==> src/rtl/creek_run_ctrl.sv <==
// creek_run_ctrl: Avalon-MM run-control slave that loads Creek imem, runs/halts the core, counts run cycles, reports completion
// Optional trace FIFO is built only when the macro CREEK_TRACE_EN is defined.
// Ports: clk, reset_n (async active-low); avs_* Avalon-MM slave (addr MSB selects imem window vs registers);
//        im_wraddr/im_wrdata/im_wren imem write port; pause_n core run enable;
//        local_init_done, waiting core status; cur_pc/cur_instr/cur_state core observation for LASTPC/trace.
module creek_run_ctrl #(
  parameter int ADDR_WIDTH  = 10,
  parameter int INSTR_WIDTH = 16,
  parameter int PC_WIDTH    = 10,
  parameter int STATE_WIDTH = 5,
  parameter int CYCLE_WIDTH = 32,
  parameter int TRACE_DEPTH = 16
) (
  input  logic                   clk,
  input  logic                   reset_n,
  input  logic [ADDR_WIDTH:0]    avs_address,
  input  logic                   avs_write,
  input  logic [31:0]            avs_writedata,
  input  logic                   avs_read,
  output logic [31:0]            avs_readdata,
  output logic [ADDR_WIDTH-1:0]  im_wraddr,
  output logic [INSTR_WIDTH-1:0] im_wrdata,
  output logic                   im_wren,
  output logic                   pause_n,
  input  logic                   local_init_done,
  input  logic                   waiting,
  input  logic [PC_WIDTH-1:0]    cur_pc,
  input  logic [INSTR_WIDTH-1:0] cur_instr,
  input  logic [STATE_WIDTH-1:0] cur_state
);
  typedef enum logic [1:0] {IDLE, WAIT_INIT, RUN, DONE} state_t;
  state_t state, state_nx;
  logic waiting_q, err, ovf, busy, reg_sel, ctrl_wr, start, halt, clr_err, im_wr, im_ok, go, done_edge;
  logic [CYCLE_WIDTH-1:0] cycles;
  logic [STATE_WIDTH+PC_WIDTH-1:0] lastpc;
  logic [31:0] rd_mux, trace_rd;
  logic unused_bits;
  assign unused_bits = ^{avs_writedata, cur_instr, 1'(TRACE_DEPTH)};
  assign reg_sel   = ~avs_address[ADDR_WIDTH];
  assign ctrl_wr   = avs_write & reg_sel & (avs_address[1:0] == 2'd0);
  assign start     = ctrl_wr & avs_writedata[0];
  assign halt      = ctrl_wr & avs_writedata[1];
  assign clr_err   = ctrl_wr & avs_writedata[2];
  assign busy      = (state == WAIT_INIT) | (state == RUN);
  assign im_wr     = avs_write & ~reg_sel;
  assign im_ok     = im_wr & ~busy;
  // halt suppresses start in the same write; start while busy is ignored
  assign go        = start & ~halt & ~busy;
  assign done_edge = (state == RUN) & waiting & ~waiting_q;
  always_comb begin
    state_nx = state;
    state_nx = (halt & busy) ? IDLE :
               go ? WAIT_INIT :
               (state == WAIT_INIT && local_init_done) ? RUN :
               done_edge ? DONE : state;
  end
  assign rd_mux = ~reg_sel ? 32'd0 :
                  (avs_address[1:0] == 2'd0) ? {27'd0, ovf, err, busy, state} :
                  (avs_address[1:0] == 2'd1) ? 32'(cycles) :
                  (avs_address[1:0] == 2'd2) ? 32'(lastpc) : trace_rd;
  always_ff @(posedge clk or negedge reset_n) begin
    if (!reset_n) begin
      state        <= IDLE;
      pause_n      <= 1'b0;
      waiting_q    <= 1'b1;
      cycles       <= '0;
      err          <= 1'b0;
      lastpc       <= '0;
      avs_readdata <= '0;
      im_wren      <= 1'b0;
      im_wraddr    <= '0;
      im_wrdata    <= '0;
    end else begin
      state        <= state_nx;
      pause_n      <= state_nx == RUN;
      waiting_q    <= waiting;
      cycles       <= go ? '0 : (state == RUN && ~&cycles) ? cycles + CYCLE_WIDTH'(1) : cycles;
      err          <= (im_wr & busy) | (err & ~clr_err);
      avs_readdata <= avs_read ? rd_mux : 32'd0;
      im_wren      <= im_ok;
      if (state == RUN && state_nx == DONE) lastpc <= {cur_state, cur_pc};
      if (im_ok) begin
        im_wraddr <= avs_address[ADDR_WIDTH-1:0];
        im_wrdata <= avs_writedata[INSTR_WIDTH-1:0];
      end
    end
  end
`ifdef CREEK_TRACE_EN
  localparam int PW = $clog2(TRACE_DEPTH);
  logic [31:0] fifo [TRACE_DEPTH];
  logic [PW:0] wp, rp;
  logic [PC_WIDTH-1:0] pc_q;
  logic push, pop, full, empty, drop, wr_en;
  assign empty    = wp == rp;
  // pointers carry one extra wrap bit: full when indices match but wrap bits differ
  assign full     = (wp ^ rp) == {1'b1, {PW{1'b0}}};
  assign pop      = avs_read & reg_sel & (avs_address[1:0] == 2'd3) & ~empty;
  assign push     = (state == RUN) & (cur_pc != pc_q);
  // a pop in the same cycle frees the slot, so a full FIFO still accepts the push
  assign drop     = push & full & ~pop;
  assign wr_en    = push & ~drop;
  assign trace_rd = empty ? 32'hFFFF_FFFF : fifo[rp[PW-1:0]];
  always_ff @(posedge clk) begin
    if (wr_en) fifo[wp[PW-1:0]] <= 32'({cur_state, cur_pc, cur_instr});
  end
  always_ff @(posedge clk or negedge reset_n) begin
    if (!reset_n) begin
      wp   <= '0;
      rp   <= '0;
      pc_q <= '0;
      ovf  <= 1'b0;
    end else begin
      pc_q <= cur_pc;
      wp   <= go ? '0 : wp + {{PW{1'b0}}, wr_en};
      rp   <= go ? '0 : rp + {{PW{1'b0}}, pop};
      ovf  <= drop | (ovf & ~clr_err);
    end
  end
`else
  assign ovf      = 1'b0;
  assign trace_rd = 32'd0;
`endif
endmodule
==> config.mk <==
export PLATFORM = ihp-sg13g2
export DESIGN_NAME = creek_run_ctrl
export DESIGN_NICKNAME = d
export VERILOG_FILES = /design/src/rtl/creek_run_ctrl.sv
export SDC_FILE = /design/constraint.sdc
export NUM_CORES = 1
export LEC_CHECK = 0
export BUFFER_PORTS_ARGS = -buffer_cell sg13g2_buf_4
export CAP_MARGIN = 0
export CORE_UTILIZATION = 49
export CTS_BUF_LIST = sg13g2_buf_8
export CTS_CLUSTER_DIAMETER = 80
export DETAILED_ROUTE_END_ITERATION = 7
export PLACE_DENSITY = 0.79
export SETUP_SLACK_MARGIN = 0.1
export SLEW_MARGIN = 10
export SYNTH_ARGS = -nofsm -noshare
export SYNTH_HDL_FRONTEND = slang
export SYNTH_SLANG_ARGS = --single-unit
==> constraint.sdc <==
create_clock -name clk -period 1.3 [get_ports clk]
set_input_delay 0.13 -clock clk [delete_from_list [all_inputs] [get_ports clk]]
set_output_delay 0.13 -clock clk [all_outputs]
set_load 0.05 [all_outputs]
==> results of run 1 <==
## placed cells by master, fill, tap and decap left out, drive strengths merged, types with 2 or more instances in the layout
master	synthesis	final
nor2b	8	8
nor3	11	11
nand4	14	14
and4	5	5
a22oi	15	15
a21oi	18	18
xnor2	5	5
inv	12	26
nor2	38	38
xor2	4	4
nand3	16	16
nand2	14	14
and2	22	22
dfrbpq	111	111
or3	14	14
mux2	51	51
o21ai	21	21
buf	21	260
nor4	7	7
nand2b	2	2
or2	2	2
and3	6	6
## cell type report
type | instances | area, um2 | share of cell area [%]
inverters | 12 | 65.32 | 0.5376
flip-flops and latches | 111 | 5456 | 44.90
clock buffers | 17 | 401.0 | 3.300
repair buffers | 244 | 2878 | 23.68
multi-input cells | 274 | 3275 | 26.95
clock inverters | 14 | 76.20 | 0.6271
## critical path, delay by kind of cell, from the launching register on
family | cells | cell delay [ns]
buffers and inverters | 4 | 0.32
AND/OR/NAND/NOR | 5 | 0.68
flip-flops | 1 | 0.19
## cell families after synthesis
family | after synthesis
AO/OA/AOI/OAI | 54
multiplexers | 51
XOR/XNOR | 9
flip-flops | 111
AND/OR/NAND/NOR | 160
buffers and inverters | 33
## metrics by stage
step,power (W),hold WS [ns],std cells,util (%),cell area [um2]
3_5_place_dp,0.007904,0.2604,602,62.37,11090
3_3_place_gp,0.007818,0.2575,602,62.37,11090
6_report,0.009858,0.08011,672,68.34,12150
5_1_grt,0.01025,0.05747,672,68.34,12150
4_1_cts,0.009803,0.01195,657,66.99,11910
2_1_floorplan,0.007066,0.1808,418,-,8929
## worst paths after layout
check | start | endpoint | slack (ns) | cells after the start
hold reg to reg | cycles[24] | avs_readdata[24] | 0.30 | 1
min in group asynchronous | reset_n | im_wren | 0.23 | 2
setup / recovery | cycles[9] | cycles[17] | -0.01 | 9
setup reg to reg | cycles[9] | cycles[17] | -0.01 | 9
hold / removal | avs_writedata[1] | state[0] | 0.08 | 2
max in group asynchronous | reset_n | avs_readdata[31] | 0.72 | 3
## metal layers
layer   up-vias  wire [um]
Metal5        -          1
Metal4        2        690
Metal3      107       6711
Metal2     1847      10510
Metal1     2069          -
## state kept, by name, summed over array words and instances (netlist names)
name	count
avs_readdata	32
cycles	32
im_wrdata	16
lastpc	15
im_wraddr	10
state	2
err	1
im_wren	1
pause_n	1
waiting_q	1
## power groups by stage
| stage | sequential [W] | clock (W) | combinational (W) |
|---|---|---|---|
| floorplan | 0.00641 | 0 | 0.000652 |
| global placement | 0.00602 | 0 | 0.00180 |
| detailed placement | 0.00605 | 0 | 0.00186 |
| CTS | 0.00601 | 0.00183 | 0.00196 |
| global route | 0.00608 | 0.00196 | 0.00221 |
| finish | 0.00601 | 0.00180 | 0.00205 |
## timing repair
item / CTS / global route
pin swaps: 22 / 21
hold buffers: 0 / 1
hold endpoints to repair: 0 / 1
resized for setup: 29 / 21
setup buffers: 24 / 14
setup endpoints to repair: 48 / 63
==> flow_summary.html, run 1 <==
<table>
<tr><th>Metric</th><th>Value</th></tr>
<tr><th colspan="2">Outcome</th></tr>
<tr><td>Run status</td><td>complete, but fails checks</td></tr>
<tr><td>Failing checks</td><td>fanout limit, setup timing</td></tr>
<tr><th colspan="2">Global routing</th></tr>
<tr><td>Busiest layer in global routing</td><td>Metal2</td></tr>
<tr><td>Metal2 track demand over resource</td><td>a little under a quarter</td></tr>
<tr><td>Metal3 track demand over resource</td><td>between 10% and 20%</td></tr>
<tr><td>Congestion Overflow GR</td><td>0</td></tr>
<tr><td>Maximum number of pins on one net before global-route repair</td><td>17</td></tr>
<tr><td>Total global routing track utilization</td><td>8.371%</td></tr>
<tr><td>Global Route Metal4 Usage</td><td>less than 1%</td></tr>
<tr><td>Initial antenna violation count</td><td>0</td></tr>
<tr><td>Global-route wire length before repair</td><td>around 28000 um</td></tr>
<tr><td>Via count of the first global-routing pass</td><td>approximately 4100</td></tr>
<tr><th colspan="2">Die</th></tr>
<tr><td>Die Wd</td><td>169.8 um</td></tr>
<tr><td>Tapcell count</td><td>0</td></tr>
<tr><td>Overall die height</td><td>169.8 um</td></tr>
<tr><td>Die ar.</td><td>between 0.02 and 0.03 mm2</td></tr>
<tr><td>Area of the core</td><td>between 0.015 and 0.02 mm2</td></tr>
<tr><td>Num rows</td><td>35</td></tr>
<tr><td>Initial Util</td><td>50.04%</td></tr>
<tr><td>Number of primary I/O pins</td><td>140</td></tr>
<tr><th colspan="2">Layout</th></tr>
<tr><td>Share of layout cells above drive strength 1</td><td>approximately a third</td></tr>
<tr><td>Count of antenna diodes in the layout</td><td>0</td></tr>
<tr><td># nets final</td><td>between 700 and 800</td></tr>
<tr><td>Fill cell instance count of the final layout</td><td>slightly below 800</td></tr>
<tr><td>Area delta synth-&gt;final</td><td>36.56%</td></tr>
<tr><th colspan="2">Power and ir drop</th></tr>
<tr><td>Part of the power in combinational logic</td><td>20.8%</td></tr>
<tr><td>Sw Ratio</td><td>between 20% and 30%</td></tr>
<tr><td>Net load switching power</td><td>~0.0022 W</td></tr>
<tr><td>Internal power component</td><td>roughly 0.0077 W</td></tr>
<tr><td>Maximum resistive drop on vdd</td><td>around 22 mV</td></tr>
<tr><td>Sequential fraction of design power</td><td>61.0%</td></tr>
<tr><td>Power per cell area</td><td>811.3 mW/mm2</td></tr>
<tr><td>Clock group share of total power</td><td>approximately 18%</td></tr>
<tr><td>Leakage power total</td><td>~460 nW</td></tr>
<tr><th colspan="2">Clock tree</th></tr>
<tr><td>TritonCTS Buffers</td><td>17</td></tr>
<tr><td>Deepest clock path buffer count</td><td>2</td></tr>
<tr><td>CTS root buf</td><td>buf_8</td></tr>
<tr><td>Clock transition at the registers of the reported paths</td><td>roughly 0.03 ns</td></tr>
<tr><td>CTS H-tree lvls</td><td>4</td></tr>
<tr><td>TritonCTS clock tree</td><td>done</td></tr>
<tr><td>Sinks on Clock Net</td><td>roughly 110</td></tr>
<tr><td>Insertion delay of the later-clocked pin in the worst-skew pair</td><td>0.23 ns</td></tr>
<tr><th colspan="2">Timing</th></tr>
<tr><td>Tightest Pin Transition</td><td>approximately 0.36 ns</td></tr>
<tr><td>Worst slew margin</td><td>between 80% and 90%</td></tr>
<tr><td>Final min period</td><td>1.311 ns</td></tr>
<tr><td>Hold violation count in the final report</td><td>0</td></tr>
<tr><td>Fmax</td><td>~760 MHz</td></tr>
<tr><td>Final setup TNS</td><td>-0.01414 ns</td></tr>
<tr><td>Final Setup Violations</td><td>3</td></tr>
<tr><td>Unrepaired setup endpoints after global routing</td><td>yes</td></tr>
<tr><td>Pins over their fanout limit</td><td>1</td></tr>
<tr><td>Worst path setup slack after routing</td><td>-0.01064 ns</td></tr>
<tr><td>Post-route clock period utilization</td><td>100.8%</td></tr>
<tr><td>Number of pins exceeding their max-slew limit in the final report</td><td>0</td></tr>
<tr><td>Setup clock skew after layout</td><td>0.006214 ns</td></tr>
<tr><th colspan="2">Yosys</th></tr>
<tr><td>Syn_area_per_cell</td><td>21.29 um2</td></tr>
<tr><td>Synth area leader</td><td>dfrbpq_1</td></tr>
<tr><td>Complex-gate fraction of the synthesized area</td><td>under 10%</td></tr>
<tr><td>Area fraction in and, or, nand and nor cells after synthesis</td><td>between 10% and 20%</td></tr>
<tr><td>Synth Cell Area</td><td>0.008898 mm2</td></tr>
<tr><td>Most frequent cell after synthesis</td><td>dfrbpq_1</td></tr>
<tr><td>Post-synth cell types</td><td>32</td></tr>
<tr><td>Portion of the post-synthesis area used by sequential elements</td><td>~61%</td></tr>
<tr><td>Leading cell types by total area after synthesis</td><td>dfrbpq_1 61%, mux2_1 10%, nor2_1 2.9%</td></tr>
<tr><td>Fraction of synthesized cell area in xor and xnor cells</td><td>1.468%</td></tr>
<tr><td>Primary flip-flop cell chosen by synthesis mapping</td><td>dfrbpq_1</td></tr>
<tr><td>Gate Count Post-Synth</td><td>between 400 and 500</td></tr>
<tr><td>Fraction of synthesized cell area taken by the top area cell type</td><td>between 60% and 70%</td></tr>
<tr><td>Number of nets produced by synthesis</td><td>about 500</td></tr>
<tr><td>Count of synthesis-stage warnings from yosys</td><td>1</td></tr>
<tr><td>Main combinational cell family by area after synthesis</td><td>simple AND/OR/NAND/NOR gates</td></tr>
<tr><td>Cell types with the highest counts after synthesis</td><td>111 x dfrbpq_1, 51 x mux2_1, 36 x nor2_1, 22 x and2_1, 21 x o21ai_1</td></tr>
<tr><td>Fraction of synthesized area in multiplexers</td><td>between 10% and 20%</td></tr>
<tr><td>Number of storage elements in the synthesis netlist</td><td>between 100 and 150</td></tr>
<tr><th colspan="2">Detailed routing</th></tr>
<tr><td>Detail-routed via count per cell</td><td>~6.0</td></tr>
<tr><td>Routed wirelength normalized by instance count</td><td>between 20 and 30 um</td></tr>
<tr><td>Number of nets still failing antenna checks after routing</td><td>0</td></tr>
<tr><td>Total Wirelength</td><td>~18000 um</td></tr>
<tr><td>Total DRC errors in the routed layout</td><td>0</td></tr>
<tr><td>Number of vias in the routed layout</td><td>just over 4000</td></tr>
<tr><td>DRC violation total after the first TritonRoute iteration</td><td>around 320</td></tr>
<tr><td>1st-pass router iterations</td><td>4</td></tr>
<tr><th colspan="2">Critical path</th></tr>
<tr><td>Master of the slowest instance on the critical path</td><td>and4_2</td></tr>
<tr><td>Critical path data required time</td><td>1.41 ns</td></tr>
<tr><td>CP startpoint kind</td><td>register</td></tr>
<tr><td>Critical path, cell by cell</td><td>buf_1, and4_2, buf_1, and2_2, buf_2, buf_1, and3_1, and4_1, nor3_2</td></tr>
<tr><td>Worst Path Max Fanout</td><td>5</td></tr>
<tr><td>Largest incremental delay on the critical path</td><td>0.21 ns</td></tr>
<tr><td>Kind of capture point of the worst setup path</td><td>register</td></tr>
<tr><td>Critical path data arrival time</td><td>about 1.4 ns</td></tr>
<tr><td>Critical Path Most Common Cell</td><td>buf_1</td></tr>
<tr><td>Classification of the worst setup path</td><td>register to register</td></tr>
<tr><th colspan="2">Placement</th></tr>
<tr><td>Port Buffers</td><td>107</td></tr>
<tr><td>Post-Place Setup Slack</td><td>-0.04129 ns</td></tr>
<tr><td>Estimated wirelength of the detail-placed design</td><td>around 14000 um</td></tr>
<tr><td>Final GP Congestion</td><td>between 0.4 and 0.5</td></tr>
<tr><th colspan="2">Worst hold path</th></tr>
<tr><td>Min-delay worst type</td><td>input pin to register</td></tr>
<tr><th colspan="2">Run</th></tr>
<tr><td>Max-cap viol count</td><td>0</td></tr>
</table>
(Power assumes the default switching activity.)
==> run 2: changes to the inputs <==
==> constraint.sdc (replaced) <==
create_clock -name clk -period 1.1 [get_ports clk]
set_input_delay 0.11 -clock clk [delete_from_list [all_inputs] [get_ports clk]]
set_output_delay 0.11 -clock clk [all_outputs]
set_load 0.05 [all_outputs]
==> run 2 against run 1 <==
  * The run still ends with fanout limit, setup timing unresolved
  * Hold slack got worse by 0.013 ns
  * Setup slack got worse by 0.23 ns
  * First-iteration DRC count fell by 10%
  * Critical path type unchanged
  * Critical endpoint is now cycles[15]
  * Largest power group unchanged
==> flow_summary.html, run 2 (synthesis results as in run 1) <==
<table>
<tr><th>Metric</th><th>Value</th></tr>
<tr><th colspan="2">Clock tree</th></tr>
<tr><td>Insertion delay of the later-clocked pin in the worst-skew pair</td><td>0.23 ns (about the same)</td></tr>
<tr><td>TritonCTS clock tree</td><td>done</td></tr>
<tr><td>Deepest clock path buffer count</td><td>2 (unchanged)</td></tr>
<tr><td>CTS H-tree lvls</td><td>4 (unchanged)</td></tr>
<tr><td>CTS root buf</td><td>buf_8</td></tr>
<tr><td>Sinks on Clock Net</td><td>111 (unchanged)</td></tr>
<tr><td>Clock transition at the registers of the reported paths</td><td>0.03 ns (about the same)</td></tr>
<tr><td>TritonCTS Buffers</td><td>17 (unchanged)</td></tr>
<tr><th colspan="2">Global routing</th></tr>
<tr><td>Maximum number of pins on one net before global-route repair</td><td>17 (unchanged)</td></tr>
<tr><td>Total global routing track utilization</td><td>9.475% (+1.1 points)</td></tr>
<tr><td>Initial antenna violation count</td><td>0 (unchanged)</td></tr>
<tr><td>Via count of the first global-routing pass</td><td>4322 (+6.6%)</td></tr>
<tr><td>Global-route wire length before repair</td><td>30890 um (+12%)</td></tr>
<tr><td>Congestion Overflow GR</td><td>0 (unchanged)</td></tr>
<tr><th colspan="2">Timing</th></tr>
<tr><td>Worst slew margin</td><td>88.05% (+2.3 points)</td></tr>
<tr><td>Fmax</td><td>746.0 MHz (-2.2%)</td></tr>
<tr><td>Final setup TNS</td><td>-8.717 ns (-8.703 ns)</td></tr>
<tr><td>Unrepaired setup endpoints after global routing</td><td>yes</td></tr>
<tr><td>Number of pins exceeding their max-slew limit in the final report</td><td>0 (unchanged)</td></tr>
<tr><td>Setup clock skew after layout</td><td>0.007095 ns (+0.0008812 ns)</td></tr>
<tr><td>Pins over their fanout limit</td><td>1 (unchanged)</td></tr>
<tr><td>Tightest Pin Transition</td><td>0.2997 ns (-0.05833 ns)</td></tr>
<tr><td>Post-route clock period utilization</td><td>121.9% (+21 points)</td></tr>
<tr><td>Hold violation count in the final report</td><td>0 (unchanged)</td></tr>
<tr><td>Worst path setup slack after routing</td><td>-0.2404 ns (-0.2298 ns)</td></tr>
<tr><td>Final min period</td><td>1.340 ns (+0.02981 ns)</td></tr>
<tr><td>Final Setup Violations</td><td>75 (+72)</td></tr>
<tr><th colspan="2">Layout</th></tr>
<tr><td>Leading cell type in the layout, fill and taps excluded</td><td>buf_4</td></tr>
<tr><td>Share of layout cells above drive strength 1</td><td>38.21% (+6.1 points)</td></tr>
<tr><td>Count of antenna diodes in the layout</td><td>0 (unchanged)</td></tr>
<tr><td># nets final</td><td>771 (+4.2%)</td></tr>
<tr><td>Most frequent cells in the layout</td><td>113 x buf_4, 95 x buf_1, 93 x dfrbpq_1</td></tr>
<tr><td>Biggest registers after layout</td><td>avs_readdata (32), cycles (32), im_wrdata (16)</td></tr>
<tr><td>Fin cells</td><td>704 (+4.8%)</td></tr>
<tr><td>Share of the core filled with cells in the final layout</td><td>73.17% (+4.8 points)</td></tr>
<tr><td>Area delta synth-&gt;final</td><td>46.23%</td></tr>
<tr><th colspan="2">Critical path</th></tr>
<tr><td>Critical Path Start</td><td>cycles[9]</td></tr>
<tr><td>Critical path, cell by cell</td><td>nand4_1, buf_2, nor4_2, and3_2, buf_8, nor3_2, mux2_1</td></tr>
<tr><td>Worst Path Max Fanout</td><td>6 (+1)</td></tr>
<tr><td>Classification of the worst setup path</td><td>register to register</td></tr>
<tr><td>Critical path data arrival time</td><td>1.45 ns (+0.02 ns)</td></tr>
<tr><td>Endpoint of the most critical register-to-register path</td><td>cycles[15]</td></tr>
<tr><td>Number of cells traversed by the worst register-to-register path</td><td>7 (-2)</td></tr>
<tr><td>Buffering stage count on the worst path with inverters included</td><td>2 (-2)</td></tr>
<tr><td>CP startpoint kind</td><td>register</td></tr>
<tr><td>Launching point of the worst reg2reg path</td><td>cycles[9]</td></tr>
<tr><td>Setup slack of the most critical reg-to-reg path</td><td>-0.24 ns (-0.23 ns)</td></tr>
<tr><td>Kind of capture point of the worst setup path</td><td>register</td></tr>
<tr><td>Largest incremental delay on the critical path</td><td>0.29 ns (+0.08 ns)</td></tr>
<tr><td>Critical path data required time</td><td>1.21 ns (-0.20 ns)</td></tr>
<tr><td>Master of the slowest instance on the critical path</td><td>and3_2</td></tr>
<tr><td>Cell family with the largest share of critical-path delay</td><td>simple AND/OR/NAND/NOR gates</td></tr>
<tr><th colspan="2">Placement</th></tr>
<tr><td>Post-Place Setup Slack</td><td>-0.2255 ns (-0.1842 ns)</td></tr>
<tr><td>Estimated wirelength of the detail-placed design</td><td>14580 um (+7.7%)</td></tr>
<tr><td>Cell count after placement</td><td>631 (+4.8%)</td></tr>
<tr><td>Final GP Congestion</td><td>0.4958 (+2.9%)</td></tr>
<tr><td>Port Buffers</td><td>107 (unchanged)</td></tr>
<tr><th colspan="2">Die</th></tr>
<tr><td>Initial Util</td><td>50.04% (unchanged)</td></tr>
<tr><td>Num rows</td><td>35 (unchanged)</td></tr>
<tr><td>Overall die height</td><td>169.8 um (unchanged)</td></tr>
<tr><td>Tapcell count</td><td>0 (unchanged)</td></tr>
<tr><td>Area of the core</td><td>0.01778 mm2 (unchanged)</td></tr>
<tr><td>Die ar.</td><td>0.02882 mm2 (unchanged)</td></tr>
<tr><td>Die Wd</td><td>169.8 um (unchanged)</td></tr>
<tr><td>Number of primary I/O pins</td><td>140 (unchanged)</td></tr>
<tr><th colspan="2">Outcome</th></tr>
<tr><td>Failing checks</td><td>fanout limit, setup timing</td></tr>
<tr><td>Run status</td><td>complete, but fails checks</td></tr>
<tr><th colspan="2">Detailed routing</th></tr>
<tr><td>Total DRC errors in the routed layout</td><td>0 (unchanged)</td></tr>
<tr><td>Total Wirelength</td><td>20940 um (+17%)</td></tr>
<tr><td>Detail-routed via count per cell</td><td>6.251 (+4.4%)</td></tr>
<tr><td>Number of nets still failing antenna checks after routing</td><td>0 (unchanged)</td></tr>
<tr><td>Wire length on Metal3</td><td>7577 um (+13%)</td></tr>
<tr><td>1st-pass router iterations</td><td>4 (unchanged)</td></tr>
<tr><td>Routed wirelength normalized by instance count</td><td>29.74 um (+12%)</td></tr>
<tr><td>DRC violation total after the first TritonRoute iteration</td><td>288 (-10%)</td></tr>
<tr><td>Number of vias in the routed layout</td><td>4401 (+9.3%)</td></tr>
<tr><td>Wire length on Metal4</td><td>1153 um (+67%)</td></tr>
<tr><td>Length of routed wiring on Metal2</td><td>12150 um (+16%)</td></tr>
<tr><th colspan="2">Worst hold path</th></tr>
<tr><td>Hold-critical path depth</td><td>2 (unchanged)</td></tr>
<tr><td>Startpoint of the tightest hold check path</td><td>avs_address[6]</td></tr>
<tr><td>Hold Path Sink</td><td>im_wraddr[6]</td></tr>
<tr><td>Min-delay worst type</td><td>input pin to register</td></tr>
<tr><th colspan="2">Power and ir drop</th></tr>
<tr><td>Power per cell area</td><td>922.4 mW/mm2 (+14%)</td></tr>
<tr><td>Total power draw</td><td>0.01200 W (+22%)</td></tr>
<tr><td>Maximum resistive drop on vdd</td><td>15.19 mV (-32%)</td></tr>
<tr><td>Leakage power total</td><td>436.1 nW (-5.3%)</td></tr>
<tr><th colspan="2">Run</th></tr>
<tr><td>Max-cap viol count</td><td>0 (unchanged)</td></tr>
</table>
run 2: timing repair:
| action | 4_1_cts | 5_1_grt |
|---|---|---|
| hold endpoints to repair | 1 | 0 |
| pin swaps | 29 | 47 |
| setup buffers | 26 | 14 |
| setup endpoints to repair | 74 | 79 |
| gates resized for setup | 61 | 47 |
| hold buffers | 1 | 0 |
run 2: layout make-up:
type                            count  area, um2
Fill cell                         655       4770
Inverter                           12      65.32
Timing Repair Buffer              275       3649
Clock buffer                       17      401.0
Clock inverter                     15      81.65
Multi-Input combinational cell    274       3344
Sequential cell                   111       5470
run 2: per-layer routing:
layer	global-route usage [%]	up-vias	part of all wire, %
Metal5	0	-	0.26
Metal4	0	3	5.5
Metal3	12.40	163	36
Metal2	27.21	2087	58
Metal1	-	2148	-
run 2: metrics by stage:
stage	cell area [um2]	hold WS [ns]
finish	13010	0.06737
global route	13010	0.04481
CTS	12540	0.05337
detailed placement	11350	0.2391
global placement	11350	0.2377
floorplan	9143	0.1608
run 2: worst max-delay path by stage:
| stage | to | slack, ns | depth (start not counted) |
|---|---|---|---|
| finish | cycles[15] | -0.24 | 7 |
| detailed placement | cycles[2] | -0.23 | 7 |
| global route | cycles[12] | -0.28 | 7 |
| global placement | cycles[20] | -0.14 | 6 |
| floorplan | cycles[8] | -0.13 | 7 |
| CTS | cycles[30] | -0.18 | 7 |
run 2: worst reg2reg max path, delay by kind of cell, from the launching register on:
kind / cells / stage delay, ns
and+or+nand+nor: 4 / 0.65
buffers and inverters: 2 / 0.24
DFF: 1 / 0.19
muxes: 1 / 0.13
run 2: report_power, final:
group | total [W] | internal (W) | switching (W)
Sequential | 0.00714 | 0.00678 | 0.000367
Clock | 0.00219 | 0.00117 | 0.00102
Combinational | 0.00267 | 0.00123 | 0.00144
Total | 0.0120 | 0.00917 | 0.00283
==> run 3: changes to the inputs <==
--- a/config.mk
+++ b/config.mk
@@ -11,6 +11,7 @@
 export CTS_BUF_LIST = sg13g2_buf_8
 export CTS_CLUSTER_DIAMETER = 80
 export DETAILED_ROUTE_END_ITERATION = 7
+export MAX_ROUTING_LAYER = Metal4
 export PLACE_DENSITY = 0.79
 export SETUP_SLACK_MARGIN = 0.1
 export SLEW_MARGIN = 10
==> run 3 against run 2 <==
  * The flow still finishes with violations (fanout limit, setup timing)
  * Total power about the same
  * Global-route usage up 3.7 points
  * Wire length down 0.11%
  * Die area unchanged
  * Sequential share of layout area unchanged
  * Fmax up 1.1%
  * First-iteration DRC count up 14%
  * Cell count unchanged
  * Final area unchanged
  * Via count about the same
  * Clock skew up 0.0031 ns
  * Highest routed layer is now Metal4
==> flow_summary.html, run 3 (synthesis results as in run 1) <==
<table>
<tr><th>Metric</th><th>Value</th></tr>
<tr><th colspan="2">Outcome</th></tr>
<tr><td>Run status</td><td>complete, but fails checks</td></tr>
<tr><td>Failing checks</td><td>fanout limit, setup timing</td></tr>
<tr><th colspan="2">Layout</th></tr>
<tr><td>Cell area after layout</td><td>0.01301 mm2 (unchanged)</td></tr>
<tr><td>Fin cells</td><td>704 (unchanged)</td></tr>
<tr><td># nets final</td><td>771 (unchanged)</td></tr>
<tr><td>Leading cell type in the layout, fill and taps excluded</td><td>buf_4</td></tr>
<tr><td>Share of layout cells above drive strength 1</td><td>38.21% (unchanged)</td></tr>
<tr><td>Most frequent cells in the layout</td><td>113 x buf_4, 95 x buf_1, 93 x dfrbpq_1</td></tr>
<tr><td>Fill cell instance count of the final layout</td><td>655 (unchanged)</td></tr>
<tr><td>Biggest registers after layout</td><td>avs_readdata (32), cycles (32), im_wrdata (16)</td></tr>
<tr><td>Count of antenna diodes in the layout</td><td>0 (unchanged)</td></tr>
<tr><td>Area delta synth-&gt;final</td><td>46.23% (unchanged)</td></tr>
<tr><th colspan="2">Placement</th></tr>
<tr><td>Cell count after placement</td><td>631 (unchanged)</td></tr>
<tr><td>Estimated wirelength of the detail-placed design</td><td>14580 um (unchanged)</td></tr>
<tr><td>Port Buffers</td><td>107 (unchanged)</td></tr>
<tr><td>Final GP Congestion</td><td>0.6139 (+24%)</td></tr>
<tr><td>Cell Area, Placed</td><td>0.01135 mm2 (unchanged)</td></tr>
<tr><th colspan="2">Critical path</th></tr>
<tr><td>Master of the slowest instance on the critical path</td><td>nor4_2</td></tr>
<tr><td>Critical path, cell by cell</td><td>buf_1, and4_1, nand4_1, nor4_2, nand4_1, mux2_1</td></tr>
<tr><td>Setup slack of the most critical reg-to-reg path</td><td>-0.23 ns (about the same)</td></tr>
<tr><td>Critical path data required time</td><td>1.21 ns (about the same)</td></tr>
<tr><td>Endpoint of the most critical register-to-register path</td><td>cycles[27]</td></tr>
<tr><td>Worst Path Max Fanout</td><td>4 (-2)</td></tr>
<tr><td>Cell family with the largest share of critical-path delay</td><td>simple AND/OR/NAND/NOR gates</td></tr>
<tr><td>Critical Path Most Common Cell</td><td>nand4_1</td></tr>
<tr><td>Critical path data arrival time</td><td>1.44 ns (about the same)</td></tr>
<tr><td>Kind of capture point of the worst setup path</td><td>register</td></tr>
<tr><td>Classification of the worst setup path</td><td>register to register</td></tr>
<tr><td>Buffering stage count on the worst path with inverters included</td><td>1 (-1)</td></tr>
<tr><td>Largest incremental delay on the critical path</td><td>0.20 ns (-0.09 ns)</td></tr>
<tr><td>CP startpoint kind</td><td>register</td></tr>
<tr><td>Launching point of the worst reg2reg path</td><td>cycles[14]</td></tr>
<tr><td>Number of cells traversed by the worst register-to-register path</td><td>6 (-1)</td></tr>
<tr><th colspan="2">Global routing</th></tr>
<tr><td>Congestion Overflow GR</td><td>0 (unchanged)</td></tr>
<tr><td>Maximum number of pins on one net before global-route repair</td><td>17 (unchanged)</td></tr>
<tr><td>Initial antenna violation count</td><td>0 (unchanged)</td></tr>
<tr><td>Global-route wire length before repair</td><td>30970 um (+0.28%)</td></tr>
<tr><td>Via count of the first global-routing pass</td><td>4368 (+1.1%)</td></tr>
<tr><td>Total global routing track utilization</td><td>13.14% (+3.7 points)</td></tr>
<tr><th colspan="2">Timing</th></tr>
<tr><td>Unrepaired setup endpoints after global routing</td><td>yes</td></tr>
<tr><td>Worst path setup slack after routing</td><td>-0.2257 ns (+0.01475 ns)</td></tr>
<tr><td>Final min period</td><td>1.326 ns (-0.01475 ns)</td></tr>
<tr><td>Pins over their fanout limit</td><td>1 (unchanged)</td></tr>
<tr><td>Post-route clock period utilization</td><td>120.5% (-1.3 points)</td></tr>
<tr><td>Tightest Pin Transition</td><td>0.2887 ns (-0.01098 ns)</td></tr>
<tr><td>Fmax</td><td>754.3 MHz (+1.1%)</td></tr>
<tr><td>Worst hold slack across all endpoints</td><td>0.06361 ns (-0.003762 ns)</td></tr>
<tr><td>Setup clock skew after layout</td><td>0.01017 ns (+0.003077 ns)</td></tr>
<tr><td>Number of pins exceeding their max-slew limit in the final report</td><td>0 (unchanged)</td></tr>
<tr><td>Worst slew margin</td><td>88.49% (+0.44 points)</td></tr>
<tr><td>Hold violation count in the final report</td><td>0 (unchanged)</td></tr>
<tr><td>Final Setup Violations</td><td>75 (unchanged)</td></tr>
<tr><th colspan="2">Clock tree</th></tr>
<tr><td>Deepest clock path buffer count</td><td>2 (unchanged)</td></tr>
<tr><td>CTS root buf</td><td>buf_8</td></tr>
<tr><td>Clock transition at the registers of the reported paths</td><td>0.04 ns (about the same)</td></tr>
<tr><td>TritonCTS clock tree</td><td>done</td></tr>
<tr><td>Sinks on Clock Net</td><td>111 (unchanged)</td></tr>
<tr><td>CTS H-tree lvls</td><td>4 (unchanged)</td></tr>
<tr><td>Insertion delay of the later-clocked pin in the worst-skew pair</td><td>0.24 ns (about the same)</td></tr>
<tr><td>TritonCTS Buffers</td><td>17 (unchanged)</td></tr>
<tr><th colspan="2">Die</th></tr>
<tr><td>Initial Util</td><td>50.04% (unchanged)</td></tr>
<tr><td>Die ar.</td><td>0.02882 mm2 (unchanged)</td></tr>
<tr><td>Number of primary I/O pins</td><td>140 (unchanged)</td></tr>
<tr><td>Die Wd</td><td>169.8 um (unchanged)</td></tr>
<tr><td>Tapcell count</td><td>0 (unchanged)</td></tr>
<tr><td>Num rows</td><td>35 (unchanged)</td></tr>
<tr><td>Area of the core</td><td>0.01778 mm2 (unchanged)</td></tr>
<tr><td>Overall die height</td><td>169.8 um (unchanged)</td></tr>
<tr><th colspan="2">Detailed routing</th></tr>
<tr><td>1st-pass router iterations</td><td>4 (unchanged)</td></tr>
<tr><td>Detail-routed via count per cell</td><td>6.246 (about the same)</td></tr>
<tr><td>Total DRC errors in the routed layout</td><td>0 (unchanged)</td></tr>
<tr><td>Number of vias in the routed layout</td><td>4397 (-0.091%)</td></tr>
<tr><td>Total Wirelength</td><td>20910 um (-0.11%)</td></tr>
<tr><td>Routed wirelength normalized by instance count</td><td>29.71 um (-0.11%)</td></tr>
<tr><td>DRC violation total after the first TritonRoute iteration</td><td>327 (+14%)</td></tr>
<tr><td>Number of nets still failing antenna checks after routing</td><td>0 (unchanged)</td></tr>
<tr><th colspan="2">Power and ir drop</th></tr>
<tr><td>Net load switching power</td><td>0.002820 W (-0.21%)</td></tr>
<tr><td>Sequential fraction of design power</td><td>59.5% (about the same)</td></tr>
<tr><td>Clock group share of total power</td><td>18.2% (about the same)</td></tr>
<tr><td>Part of the power in combinational logic</td><td>22.2% (about the same)</td></tr>
<tr><td>Internal power component</td><td>0.009174 W (about the same)</td></tr>
<tr><td>Leakage power total</td><td>436.1 nW (about the same)</td></tr>
<tr><td>Power per cell area</td><td>921.9 mW/mm2 (about the same)</td></tr>
<tr><td>Sw Ratio</td><td>23.51% (-0.039 points)</td></tr>
<tr><td>Maximum resistive drop on vdd</td><td>15.26 mV (+0.45%)</td></tr>
<tr><th colspan="2">Worst hold path</th></tr>
<tr><td>Min-delay worst type</td><td>input pin to register</td></tr>
<tr><td>Startpoint of the tightest hold check path</td><td>avs_writedata[10]</td></tr>
<tr><td>Hold Path Sink</td><td>im_wrdata[10]</td></tr>
<tr><td>Hold-critical path depth</td><td>2 (unchanged)</td></tr>
<tr><th colspan="2">Run</th></tr>
<tr><td>Max-cap viol count</td><td>0 (unchanged)</td></tr>
</table>
[run 3: cell counts in the layout (fill, tap and decap cells not counted)]
Identical to the previous run, type by type.
[run 3: final cells by class]
class / count / area, um2 / area share (%)
Clock inverter: 15 / 81.65 / 0.6275
Clock buffer: 17 / 401.0 / 3.082
Multi-Input combinational cell: 274 / 3344 / 25.70
Inverter: 12 / 65.32 / 0.5020
Timing Repair Buffer: 275 / 3649 / 28.04
Sequential cell: 111 / 5470 / 42.04
[run 3: metrics by stage]
stage	util, %	setup TNS, ns	power [W]	setup WS, ns
after floorplan	-	-1.953	0.008424	-0.1284
after global placement	63.81	-4.546	0.009385	-0.1430
after detailed placement	63.81	-7.634	0.009513	-0.2255
after CTS	70.53	-5.454	0.01185	-0.1783
after global routing	73.17	-12.44	0.01241	-0.2867
final	73.17	-8.215	0.01200	-0.2257
[run 3: per-layer routing]
metal	vias up	routed length [um]	global-route usage, %
Metal5	-	0	-
Metal4	0	1049	0
Metal3	181	7657	12.33
Metal2	2073	12210	27.32
Metal1	2143	-	-
[run 3: power by group through the flow]
stage          logic (W)  registers (W)  clock network (W)
2_1_floorplan   0.000827        0.00760                  0
3_3_place_gp     0.00227        0.00711                  0
3_5_place_dp     0.00237        0.00715                  0
4_1_cts          0.00253        0.00711            0.00222
5_1_grt          0.00284        0.00721            0.00236
6_report         0.00267        0.00714            0.00219
[run 3: worst max path at each step]
stage                          start    endpoint  slack, ns  cells after the start
after floorplan           cycles[11]   cycles[8]      -0.13                      7
after global placement     cycles[2]  cycles[20]      -0.14                      6
after detailed placement   cycles[8]   cycles[2]      -0.23                      7
after CTS                  cycles[9]  cycles[30]      -0.18                      7
after global routing       cycles[1]  cycles[14]      -0.29                      8
final                     cycles[14]  cycles[27]      -0.23                      6
[run 3: repair_timing]
action / 4_1_cts / 5_1_grt
endpoints found under the hold margin: 1 / 0
pin swaps: 29 / 46
hold buffers: 1 / 0
resized for setup: 61 / 47
endpoints found under the setup margin: 74 / 79
cloned: 0 / 0
setup buffers: 26 / 14
